<file path="src/rtl/pi_lock_sequencer.sv">
// rtl/pi_lock_sequencer.sv - lock-acquisition sequencer for one PI control loop
module pi_lock_sequencer #(
    parameter logic [15:0]        g_goal         = 16'd32768,
    parameter logic signed [15:0] g_acq_kp       = 16'sd8000,
    parameter logic signed [15:0] g_acq_ki       = 16'sd400,
    parameter logic signed [15:0] g_trk_kp       = 16'sd2000,
    parameter logic signed [15:0] g_trk_ki       = 16'sd50,
    parameter int unsigned        g_lock_window  = 256,
    parameter int unsigned        g_lock_count   = 1024,
    parameter int unsigned        g_unlock_count = 16,
    parameter int unsigned        g_acq_timeout  = 65535
) (
    input  logic        clk_i,
    input  logic        rst_n_i,
    input  logic        enable_i,
    input  logic        d_valid_i,
    input  logic [15:0] d_i,
    output logic        pi_d_valid_o,
    output logic [15:0] pi_d_o,
    output logic [15:0] pi_kp_o,
    output logic [15:0] pi_ki_o,
    output logic        pi_rst_n_o,
    input  logic        pi_valid_i,
    input  logic [15:0] pi_q_i,
    output logic        dac_valid_o,
    output logic [15:0] dac_o,
    output logic        locked_o,
    output logic        lock_lost_o,
    output logic        fault_o,
    output logic [1:0]  state_o
);
    localparam int WIN_W = $clog2(g_lock_count + 1);
    localparam int OUT_W = $clog2(g_unlock_count + 1);
    localparam int ACQ_W = $clog2(g_acq_timeout + 1);

    typedef enum logic [1:0] {
        S_IDLE  = 2'd0,
        S_ACQ   = 2'd1,
        S_TRACK = 2'd2,
        S_FAULT = 2'd3
    } state_t;

    state_t             state_q, state_d;
    logic [WIN_W-1:0]   win_cnt_q, win_cnt_d;
    logic [OUT_W-1:0]   out_cnt_q, out_cnt_d;
    logic [ACQ_W-1:0]   acq_cnt_q, acq_cnt_d;
    logic               pi_d_valid_q, pi_rst_n_q, dac_valid_q;
    logic               locked_q, lock_lost_q, fault_q;
    logic [15:0]        pi_d_q, kp_q, ki_q, dac_q;

    logic [17:0]        err;
    logic [17:0]        abs_err;
    logic               in_win;
    logic               changed;
    logic               running;

    // Error is 18 bits wide so the full unsigned sample range minus the setpoint never overflows.
    assign err     = {2'b00, d_i} - {2'b00, g_goal};
    assign abs_err = err[17] ? (~err + 18'd1) : err;
    assign in_win  = (abs_err <= 18'(g_lock_window));
    assign running = (state_q == S_ACQ) || (state_q == S_TRACK);

    always_comb begin
        state_d   = state_q;
        win_cnt_d = win_cnt_q;
        out_cnt_d = out_cnt_q;
        acq_cnt_d = acq_cnt_q;
        case (state_q)
            S_IDLE: if (enable_i) state_d = S_ACQ;
            S_ACQ: if (d_valid_i) begin
                win_cnt_d = !in_win ? '0 :
                            (&win_cnt_q) ? win_cnt_q : win_cnt_q + WIN_W'(1);
                acq_cnt_d = (&acq_cnt_q) ? acq_cnt_q : acq_cnt_q + ACQ_W'(1);
                if (win_cnt_d == WIN_W'(g_lock_count))
                    state_d = S_TRACK;
                else if (acq_cnt_d == ACQ_W'(g_acq_timeout))
                    state_d = S_FAULT;
            end
            S_TRACK: if (d_valid_i) begin
                out_cnt_d = in_win ? '0 :
                            (&out_cnt_q) ? out_cnt_q : out_cnt_q + OUT_W'(1);
                if (out_cnt_d == OUT_W'(g_unlock_count))
                    state_d = S_ACQ;
            end
            default: ;
        endcase
        if (!enable_i) state_d = S_IDLE;
        changed = (state_d != state_q);
        if (changed) begin
            win_cnt_d = '0;
            out_cnt_d = '0;
            acq_cnt_d = '0;
        end
    end

    always_ff @(posedge clk_i) begin
        if (!rst_n_i) begin
            state_q      <= S_IDLE;
            win_cnt_q    <= '0;
            out_cnt_q    <= '0;
            acq_cnt_q    <= '0;
            pi_d_valid_q <= 1'b0;
            pi_d_q       <= '0;
            kp_q         <= g_acq_kp;
            ki_q         <= g_acq_ki;
            pi_rst_n_q   <= 1'b0;
            dac_valid_q  <= 1'b0;
            dac_q        <= 16'h8000;
            locked_q     <= 1'b0;
            lock_lost_q  <= 1'b0;
            fault_q      <= 1'b0;
        end else begin
            state_q      <= state_d;
            win_cnt_q    <= win_cnt_d;
            out_cnt_q    <= out_cnt_d;
            acq_cnt_q    <= acq_cnt_d;
            pi_d_valid_q <= d_valid_i && running && !changed;
            pi_d_q       <= d_i;
            kp_q         <= (state_d == S_TRACK) ? g_trk_kp : g_acq_kp;
            ki_q         <= (state_d == S_TRACK) ? g_trk_ki : g_acq_ki;
            // One-cycle integrator clear whenever ACQ is freshly entered.
            pi_rst_n_q   <= (state_d == S_TRACK) || (state_d == S_ACQ && !changed);
            locked_q     <= (state_d == S_TRACK);
            fault_q      <= (state_d == S_FAULT);
            lock_lost_q  <= (state_q == S_TRACK) && (state_d == S_ACQ);
            if (changed && (state_d == S_IDLE || state_d == S_FAULT)) begin
                dac_q       <= 16'h8000;
                dac_valid_q <= 1'b1;
            end else if (pi_valid_i && running) begin
                dac_q       <= pi_q_i ^ 16'h8000;
                dac_valid_q <= 1'b1;
            end else begin
                dac_valid_q <= 1'b0;
            end
        end
    end

    assign pi_d_valid_o = pi_d_valid_q;
    assign pi_d_o       = pi_d_q;
    assign pi_kp_o      = kp_q;
    assign pi_ki_o      = ki_q;
    assign pi_rst_n_o   = pi_rst_n_q;
    assign dac_valid_o  = dac_valid_q;
    assign dac_o        = dac_q;
    assign locked_o     = locked_q;
    assign lock_lost_o  = lock_lost_q;
    assign fault_o      = fault_q;
    assign state_o      = state_q;
endmodule

</file>
<file path="config.mk">
export PLATFORM = ihp-sg13g2
export DESIGN_NAME = pi_lock_sequencer
export DESIGN_NICKNAME = d
export VERILOG_FILES = /design/src/rtl/pi_lock_sequencer.sv
export SDC_FILE = /design/constraint.sdc
export NUM_CORES = 1
export LEC_CHECK = 0
export ABC_AREA = 1
export BUFFER_PORTS_ARGS = -buffer_cell sg13g2_buf_2
export CAP_MARGIN = 5
export CORE_MARGIN = 20
export CORE_UTILIZATION = 41
export CTS_CLUSTER_SIZE = 7
export DETAILED_ROUTE_END_ITERATION = 10
export MAX_ROUTING_LAYER = Metal4
export PLACE_DENSITY_LB_ADDON = 0.2
export SYNTH_ARGS = -nofsm -noshare
export SYNTH_HDL_FRONTEND = slang
export SYNTH_SLANG_ARGS = --single-unit
</file>
<file path="constraint.sdc">
create_clock -name clk_i -period 6.7 [get_ports clk_i]
set_clock_uncertainty 0.2 [all_clocks]
set_input_delay 0.67 -clock clk_i [delete_from_list [all_inputs] [get_ports clk_i]]
set_output_delay 0.67 -clock clk_i [all_outputs]
set_load 0.02 [all_outputs]
</file>
==> results_dict.tcl, run 1 <==
set metrics [dict create \
    combPwrFrac 0.057 \
    slowest_stage "nand4_1" \
    grt_max_degree 17 \
    drv_fanout 1 \
    antenna_found_initial 0 \
    hold_viol 0 \
    yosysWarnings 1 \
    nNetsFinal 685 \
    first_pass_iters 4 \
    synth_top_cell_by_area "dfrbpq_1" \
    numCtsBuffers 17 \
    required_ps 6700 \
    netlist_instances 477 \
    first_global_vias 3364 \
    rsz0062_at_grt "false" \
    fillers 987 \
    overflow 0 \
    die_h_um 171 \
    synth-seq-cells 73 \
    critPathTopFamily "simple AND/OR/NAND/NOR gates" \
    path_class "reg2reg" \
    core_area_um2 16300 \
    drc_errors 0 \
    p_leak_nw 510 \
    io_pins 109 \
    ant_nets 0 \
    grt_pass1_wl_mm 20.6 \
    multi_input_area_um2 2730 \
    synth_cell_types 28 \
    area.growth.synth_to_final_pct 22.8 \
    slew_viol_final 0 \
    switching_share 0.165 \
    insertion_delay_ps 330 \
    dp.cells 629 \
    cts.clk_slew.worst_paths_ps 30 \
    crit_cells 19 \
    path_cells "nand2_2 > nor3_2 > nand4_1 > nor3_2 > nand4_1 > nor3_2 > nand3_1 > buf_1 > o21ai_1 > nand2_1 > nor2_1 > nand2_1 > nand2_2 > nand3_1 > nand2_2 > nand3_1 > buf_1 > buf_1 > a21oi_1" \
    cellPowerDensity_nw_per_um2 111 \
    place_congestion 0.659 \
    vias 3262 \
    internal-power_mw 0.799 \
    antenna_cells 0 \
    cts_max_level 4 \
    setup_tns_ps 0 \
    timing.critical_path.buf_inv 3 \
    status "complete, but fails checks" \
    critical_path_peak_fanout 8 \
    tap_cells 0 \
    end_kind "register" \
    rows 33 \
    min_period_ps 3200 \
    maxSlewHeadroom 0.889 \
    cts_tree "done" \
    yosysMostFrequentCell "dfrbpq_1" \
    synth_top_area_frac 0.509 \
    critPathLaunchType "register" \
    clock_path_buffers 2 \
    critPathMaxStageDelay_ps 260 \
    drtIter0Drc 109 \
    vias_per_cell 5.00 \
    track_usage 0.0872 \
    wl_per_cell_um 19.9 \
    p_clk_frac 0.316 \
    synth.area.top_cells "dfrbpq_1 (51%), nand2_1 (7.2%), nor2_1 (5.0%)" \
    r2r_cells 19 \
    port_buffers 84 \
    cts-resized-gates 0 \
    initial_core_util 0.431 \
    syn_area_per_cell_um2 14.7 \
    hold_path.class "reg2reg" \
    fmax_ghz 0.313 \
    hpwl_mm 10.7 \
    irDropWorstVdd_mv 1.66 \
    p_sw_mw 0.158 \
    crit_arrival_ps 3200 \
    setup_viol_count_final 0 \
    die-area_um2 29200 \
    syn-cell-area_um2 7030 \
    synth-main-ff-cell "dfrbpq_1" \
    fin_crit_sh 0.477 \
    violations "max-fanout violations" \
    worstHoldPathCells 2 \
    ys_seq_area_frac 0.509 \
    final-seq-area_um2 3580 \
    cts_setup_buffers 0 \
    p_seq_frac 0.627 \
    root_buffer "buf_4" \
    synthTopCellsByCount "dfrbpq_1 (73), nand2_1 (70), inv_1 (51)" \
    final-instance-count-excl-fill 653 \
    die_w_um 171 \
    wl_mm 13.0 \
    worst_pin_slew_ps 279 \
    drive_gt1_frac 0.187 \
    cts_sinks 73 \
    maxCapViolations 0 \
    hold_buffers 0 \
    r2r_slack_ps 3500 \
]
[per-layer routing]
layer,GRT usage,wire (µm)
Metal5,-,0
Metal4,0,283
Metal3,0.0943,5330
Metal2,0.165,7410
[final timing paths]
kind	end	from
max	acq_cnt_q[3]$_SDFFE_PP0P_	acq_cnt_q[0]$_SDFFE_PP0P_
min	acq_cnt_q[7]$_SDFFE_PP0P_	acq_cnt_q[7]$_SDFFE_PP0P_
max reg2reg	acq_cnt_q[3]$_SDFFE_PP0P_	acq_cnt_q[0]$_SDFFE_PP0P_
min reg2reg	acq_cnt_q[7]$_SDFFE_PP0P_	acq_cnt_q[7]$_SDFFE_PP0P_
[cells in the final DEF, fill, tap and decap left out]
master    count
inv_1        58
nor4_1        4
nand2b_1     25
dfrbpq_1     73
nor3_2        3
nand3b_1      3
nor2_2       11
buf_1        20
buf_4         1
o21ai_1      34
nand3_1      15
nand2_2       6
tiehi        78
nor2_1       48
xor2_1        3
nand4_1       5
nand2_1      70
buf_8        16
a22oi_1       7
nor2b_2       1
a21o_1        8
and2_1        1
nor2b_1       8
a21oi_1      37
xnor2_1       9
tielo        19
buf_2        84
nor3_1        6
[state kept, by name, indices dropped and copies added (netlist names)]
| name | count |
|---|---|
| acq_cnt_q | 16 |
| dac_o | 16 |
| dac_valid_o | 1 |
| fault_o | 1 |
| lock_lost_o | 1 |
| out_cnt_q | 5 |
| pi_d_o | 16 |
| pi_d_valid_o | 1 |
| pi_kp_o | 2 |
| pi_rst_n_o | 1 |
| state_o | 2 |
| win_cnt_q | 11 |
[stage by stage]
| step | hold WS, ps | power (mW) | util | cell area, µm² | setup WS, ps |
|---|---|---|---|---|---|
| 6_report | 105 | 0.958 | 0.530 | 8630 | 3500 |
| 5_1_grt | 127 | 0.993 | 0.530 | 8630 | 3130 |
| 4_1_cts | 109 | 0.966 | 0.530 | 8630 | 3470 |
| 3_5_place_dp | 97.7 | 0.660 | 0.503 | 8200 | 3430 |
| 3_3_place_gp | 91.1 | 0.659 | 0.503 | 8200 | 3540 |
| 2_1_floorplan | 73.7 | 0.645 | - | 7710 | 4180 |
[power by group through the flow]
stage	sequential (mW)	combinational, mW	clock (mW)
3_5_place_dp	0.607	0.0536	0
3_3_place_gp	0.606	0.0529	0
2_1_floorplan	0.612	0.0330	0
6_report	0.601	0.0545	0.303
5_1_grt	0.601	0.0614	0.331
4_1_cts	0.601	0.0538	0.312
[tightest hold or removal path, delay by kind of cell, from the launching register on]
| kind | cells | cell delay (ps) |
|---|---|---|
| compound gates | 1 | 50 |
| simple gates | 1 | 40 |
| flops | 1 | 180 |
[cell type report]
type                    instances  area share
clock buffers                  17      0.0454
inverters                      51      0.0322
clock inverters                 7     0.00442
tie cells                      97      0.0816
repair buffers                104       0.105
flip-flops and latches         73       0.414
multi-input cells             304       0.317
[kinds of logic (layout without fill, tap and decap cells)]
kind of cell / Yosys count / in the layout / synth area share
compound gates: 86 / 86 / 0.117
other cells: 2 / 97 / 0.00207
xor+xnor: 12 / 12 / 0.0248
flops: 73 / 73 / 0.509
buf+inv: 98 / 179 / 0.0997
simple gates: 206 / 206 / 0.247
Note: power is estimated with default switching activity, not from simulation.
==> run 2, diff against run 1 <==
--- a/config.mk
+++ b/config.mk
@@ -5,7 +5,7 @@
 export SDC_FILE = /design/constraint.sdc
 export NUM_CORES = 1
 export LEC_CHECK = 0
-export ABC_AREA = 1
+export ABC_AREA = 0
 export BUFFER_PORTS_ARGS = -buffer_cell sg13g2_buf_2
 export CAP_MARGIN = 5
 export CORE_MARGIN = 20
==> constraint.sdc (replaced) <==
create_clock -name clk_i -period 2.9 [get_ports clk_i]
set_clock_uncertainty 0.2 [all_clocks]
set_input_delay 0.29 -clock clk_i [delete_from_list [all_inputs] [get_ports clk_i]]
set_output_delay 0.29 -clock clk_i [all_outputs]
set_load 0.02 [all_outputs]
==> run 2 against run 1 <==
  * The run still ends with max-fanout violations unresolved
  * First-iteration DRC count up 72%
  * Hold slack worse by 48 ps
  * Critical path depth is 10 lower
  * Core utilization up 1.8 points
  * Cell count shrank 1.4%
  * Final area rose by 6.8%
  * Via count is 6.2% higher
  * Register-to-register slack worse by 2900 ps
  * Count of clock-buffer cells in the layout unchanged
  * Combinational power grew to 2.8 times the previous value
  * Worst setup slack worse by 2900 ps
  * Largest cell class unchanged
  * Highest routed layer unchanged
==> results_dict.tcl, run 2 <==
set metrics [dict create \
    status "complete, but fails checks" \
    violations "max-fanout violations" \
    wl_per_cell_um 22.0 \
    synthTopCellsByCount "dfrbpq_1 (73), nand2_1 (55), buf_1 (41)" \
    setup_slack_ps 593 \
    critPathLaunchType "input pin" \
    drive_gt1_frac 0.186 \
    wl_metal2_mm 7.55 \
    ys_seq_area_frac 0.506 \
    netlist_instances 431 \
    rows 34 \
    final_common_cell "buf_2" \
    critical_path_peak_fanout 8 \
    cellPowerDensity_nw_per_um2 243 \
    required_ps 2900 \
    wl_metal3_mm 6.36 \
    irDropWorstVdd_mv 5.83 \
    end_kind "register" \
    cts_sinks 73 \
    first_global_vias 3540 \
    layout_common_cells "buf_2 (86), tiehi (78), dfrbpq_1 (73)" \
    root_buffer "buf_4" \
    setup_tns_ps 0 \
    vias_per_cell 5.38 \
    critPathMaxStageDelay_ps 480 \
    io_pins 109 \
    metal4WireLength_um 245 \
    path_cells "dlygate4sd3_1 > buf_2 > or4_1 > o21ai_1 > a221oi_1 > nor2_1 > a221oi_1 > buf_1 > nor4_2" \
    path_class "in2reg" \
    wl_mm 14.2 \
    cts_setup_buffers 0 \
    yosysWarnings 1 \
    maxCapViolations 0 \
    drc_errors 0 \
    rsz0062_at_grt "false" \
    vias 3465 \
    die_w_um 171 \
    nNetsFinal 676 \
    tap_cells 0 \
    die-area_um2 29300 \
    final_util 0.547 \
    synth-main-ff-cell "dfrbpq_1" \
    finalPower_mw 2.24 \
    numCtsBuffers 17 \
    maxSlewHeadroom 0.781 \
    first_pass_iters 4 \
    cts_max_level 4 \
    r2r_slack_ps 640 \
    slowest_stage "a221oi_1" \
    fmax_ghz 0.434 \
    synth_cell_types 35 \
    fin_crit_sh 0.795 \
    drtIter0Drc 188 \
    worst_pin_slew_ps 549 \
    antenna_cells 0 \
    insertion_delay_ps 330 \
    yosysMostFrequentCell "dfrbpq_1" \
    slew_viol_final 0 \
    ant_nets 0 \
    synth_top_cell_by_area "dfrbpq_1" \
    area.growth.synth_to_final_pct 30.4 \
    cts.clk_slew.worst_paths_ps 30 \
    drv_fanout 1 \
    port_buffers 84 \
    hold_viol 0 \
    crit_arrival_ps 2310 \
    hold_slack_ps 56.4 \
    synth.area.top_cells "dfrbpq_1 (51%), nand2_1 (5.6%), a21oi_1 (4.4%)" \
    hold_buffers 36 \
    synth_top_area_frac 0.506 \
    core_area_um2 16800 \
    grt_max_degree 17 \
    setup_viol_count_final 0 \
    p_leak_nw 521 \
    die_h_um 171 \
    min_period_ps 2310 \
    pre_cts_ws_ps 620 \
    antenna_found_initial 0 \
    syn-cell-area_um2 7070 \
    synth-seq-cells 73 \
    initial_core_util 0.420 \
    grt_pass1_wl_mm 22.0 \
    hold_path.class "in2reg" \
    hpwl_mm 10.9 \
    cts-resized-gates 0 \
    place_congestion 0.627 \
    clock_path_buffers 2 \
    crit_path_frequent_cell "a221oi_1" \
    cts_tree "done" \
    track_usage 0.0918 \
    overflow 0 \
    syn_area_per_cell_um2 16.4 \
]
run 2: cell types whose count changed after synthesis, moves of 18 or more:
| cell | delta |
|---|---|
| and2_1 | +22 |
| inv_1 | -39 |
| nand2b_1 | -22 |
| nor2_1 | -20 |
| nor3_1 | +18 |
| o21ai_1 | -18 |
run 2: power breakdown:
part           switching, mW  internal [mW]
combinational         0.0881         0.0641
sequential           0.00540           1.38
clock                  0.281          0.423
run 2: path summary, 6_finish.rpt:
check | start | end | cells past startpoint
max | d_i[7] | acq_cnt_q[14]$_SDFFE_PP0P_ | 9
min | enable_i | pi_d_valid_o$_SDFF_PN0_ | 5
max reg2reg | out_cnt_q[0]$_SDFFE_PP0P_ | acq_cnt_q[14]$_SDFFE_PP0P_ | 7
min reg2reg | dac_o[7]$_SDFFE_PP0P_ | dac_o[7]$_SDFFE_PP0P_ | 2
run 2: layout make-up:
| class | count | area (µm²) |
|---|---|---|
| Inverter | 12 | 65.3 |
| Tie cell | 97 | 704 |
| Clock inverter | 7 | 38.1 |
| Fill cell | 947 | 7620 |
| Clock buffer | 17 | 392 |
| Multi-Input combinational cell | 291 | 2890 |
| Timing Repair Buffer | 147 | 1550 |
| Sequential cell | 73 | 3580 |
run 2: cells by family after synthesis:
kind of cell	share of synthesized area
simple gates	0.292
compound gates	0.108
flops	0.506
buf+inv	0.0824
xor+xnor	0.00411
mux	0.00514
other cells	0.00205
run 2: metal layers:
layer / vias to the layer above / part of all wire / global-route usage
Metal1: 1872 / - / -
Metal2: 1531 / 0.53 / 0.168
Metal3: 62 / 0.45 / 0.104
Metal4: 0 / 0.017 / 0
Metal5: - / 0 / -
run 2: worst max-delay path, delay by kind of cell:
kind,cells,cell delay [ps]
buffers and inverters,3,710
AO/OA/AOI/OAI,3,990
AND/OR/NAND/NOR,3,310
run 2: per-stage QoR:
step,std cells,instance area [µm²]
2_1_floorplan,526,7760
3_3_place_gp,584,8200
3_5_place_dp,584,8200
4_1_cts,644,9220
5_1_grt,644,9220
6_report,644,9220
==> run 3, diff against run 2 <==
==> constraint.sdc (replaced) <==
create_clock -name clk_i -period 2.27 [get_ports clk_i]
set_clock_uncertainty 0.2 [all_clocks]
set_input_delay 0.227 -clock clk_i [delete_from_list [all_inputs] [get_ports clk_i]]
set_output_delay 0.227 -clock clk_i [all_outputs]
set_load 0.02 [all_outputs]
==> run 3 against run 2 <==
  * The run still ends with max-fanout violations unresolved
  * Final area up 0.45%
  * Routed wire length up 0.35%
  * Cell count up 0.78%
  * Worst setup slack worse by 400 ps
  * Count of clock-buffer cells in the layout unchanged
  * Core utilization up 0.25 points
  * Non-clock buffer count up 5
  * First-iteration DRC count down 19%
  * Via count up 0.58%
  * Sequential cell count unchanged
  * Critical path depth up 1
  * Hold slack better by 14 ps
  * Critical path type unchanged
  * Largest power group unchanged
==> results_dict.tcl, run 3 (synthesis results as in run 2) <==
set metrics [dict create \
    grt_pass1_wl_mm 22.5 \
    p_sw_mw 0.465 \
    status "complete, but fails checks" \
    fmax_ghz 0.480 \
    violations "max-fanout violations" \
    setup_viol_count_final 0 \
    antenna_found_initial 0 \
    reg2reg_from "out_cnt_q[0]$_SDFFE_PP0P_" \
    endpoint "out_cnt_q[3]$_SDFFE_PP0P_" \
    hold_path.class "in2reg" \
    fin_crit_sh 0.917 \
    rsz0062_at_grt "false" \
    r2r_slack_ps 200 \
    vias 3485 \
    final-seq-area_um2 3580 \
    layout_common_cells "buf_2 (84), tiehi (78), dfrbpq_1 (73)" \
    first_global_vias 3648 \
    critical_path_peak_fanout 8 \
    drc_errors 0 \
    internal-power_mw 2.38 \
    r2r_cells 8 \
    final_common_cell "buf_2" \
    fillers 954 \
    startpoint "d_i[7]" \
    cts_tree "done" \
    overflow 0 \
    critPathLaunchType "input pin" \
    hold_viol 0 \
    ant_nets 0 \
    clock_path_buffers 2 \
    drv_fanout 1 \
    area.growth.synth_to_final_pct 31.0 \
    wl_mm 14.2 \
    antenna_cells 0 \
    die_h_um 171 \
    end_kind "register" \
    crit_arrival_ps 2070 \
    io_pins 109 \
    cts.clk_slew.worst_paths_ps 30 \
    reg2reg_to "out_cnt_q[3]$_SDFFE_PP0P_" \
    numCtsBuffers 17 \
    die-area_um2 29300 \
    initial_core_util 0.420 \
    p_leak_nw 519 \
    vias_per_cell 5.37 \
    setup_tns_ps 0 \
    tap_cells 0 \
    place_congestion 0.627 \
    required_ps 2260 \
    hold_slack_ps 70.4 \
    hpwl_mm 10.8 \
    wl_per_cell_um 21.9 \
    core_area_um2 16800 \
    irDropWorstVdd_mv 4.21 \
    min_period_ps 2080 \
    first_pass_iters 4 \
    die_w_um 171 \
    nNetsFinal 681 \
    rows 34 \
    drive_gt1_frac 0.182 \
    track_usage 0.0920 \
    drtIter0Drc 152 \
    p_clk_frac 0.310 \
    cellPowerDensity_nw_per_um2 308 \
    maxSlewHeadroom 0.829 \
    slew_viol_final 0 \
    grt_max_degree 17 \
    multi_input_area_um2 2890 \
    insertion_delay_ps 330 \
    combPwrFrac 0.069 \
    cts_sinks 73 \
    port_buffers 84 \
    cts_max_level 4 \
    switching_share 0.163 \
    path_class "in2reg" \
    p_seq_frac 0.621 \
    worst_pin_slew_ps 429 \
    root_buffer "buf_4" \
    maxCapViolations 0 \
]
-- run 3: changes by cell type in the layout (fill, tap and decap cells not counted) --
| cell | before | now |
|---|---|---|
| dlygate4sd3_1 | 36 | 37 |
| buf_2 | 86 | 84 |
| buf_1 | 25 | 31 |
-- run 3: cell type report --
| type | instances | area share |
|---|---|---|
| clock inverters | 7 | 0.00411 |
| flip-flops and latches | 73 | 0.386 |
| inverters | 12 | 0.00705 |
| clock buffers | 17 | 0.0423 |
| repair buffers | 152 | 0.172 |
| multi-input cells | 291 | 0.313 |
| tie cells | 97 | 0.0760 |
-- run 3: through the flow --
stage | cells | setup WS (ps) | util | area [µm²] | total power, mW
2_1_floorplan | 526 | 613 | - | 7760 | 1.90
3_3_place_gp | 588 | 303 | 0.488 | 8230 | 1.94
3_5_place_dp | 588 | 221 | 0.488 | 8230 | 1.94
4_1_cts | 649 | 216 | 0.550 | 9260 | 2.88
5_1_grt | 649 | 57.7 | 0.550 | 9260 | 2.95
6_report | 649 | 189 | 0.550 | 9260 | 2.85
-- run 3: how the worst min path moves through the flow --
stage,from,endpoint,slack (ps),cells after the start
floorplan,out_cnt_q[3]$_SDFFE_PP0P_,out_cnt_q[3]$_SDFFE_PP0P_,80,2
global placement,dac_o[12]$_SDFFE_PP0P_,dac_o[12]$_SDFFE_PP0P_,80,2
detailed placement,dac_o[12]$_SDFFE_PP0P_,dac_o[12]$_SDFFE_PP0P_,80,2
CTS,enable_i,lock_lost_o$_SDFF_PN0_,50,4
global route,enable_i,state_o[0]$_SDFF_PN0_,90,4
finish,enable_i,state_o[0]$_SDFF_PN0_,70,4
-- run 3: what timing repair did --
| item | CTS | global route |
|---|---|---|
| hold buffers | 37 | 0 |
| endpoints found under the hold margin | 35 | 0 |
| setup buffers | 0 | 0 |
| gates resized for setup | 0 | 0 |
-- run 3: critical path: stages --
cell and delay, ps:
dlygate4sd3_1 370, buf_2 80, or4_1 210, o21ai_1 170, a221oi_1 260, nor2_1 130
a221oi_1 90, buf_1 150, buf_1 210, nor4_1 170
-- run 3: power groups by stage --
stage / sequential (mW) / combinational, mW / clock (mW)
floorplan: 1.80 / 0.0990 / 0
global placement: 1.78 / 0.154 / 0
detailed placement: 1.79 / 0.155 / 0
CTS: 1.77 / 0.193 / 0.915
global route: 1.77 / 0.216 / 0.962
finish: 1.77 / 0.197 / 0.883
-- run 3: routing by layer --
metal   share of wire  wire length, µm  vias to the layer above  GRT usage
Metal5              0                0                        -          -
Metal2           0.53             7500                     1548      0.164
Metal3           0.46             6510                       57      0.106
Metal4          0.014              199                        0   0.000944
Metal1              -                -                     1880          -
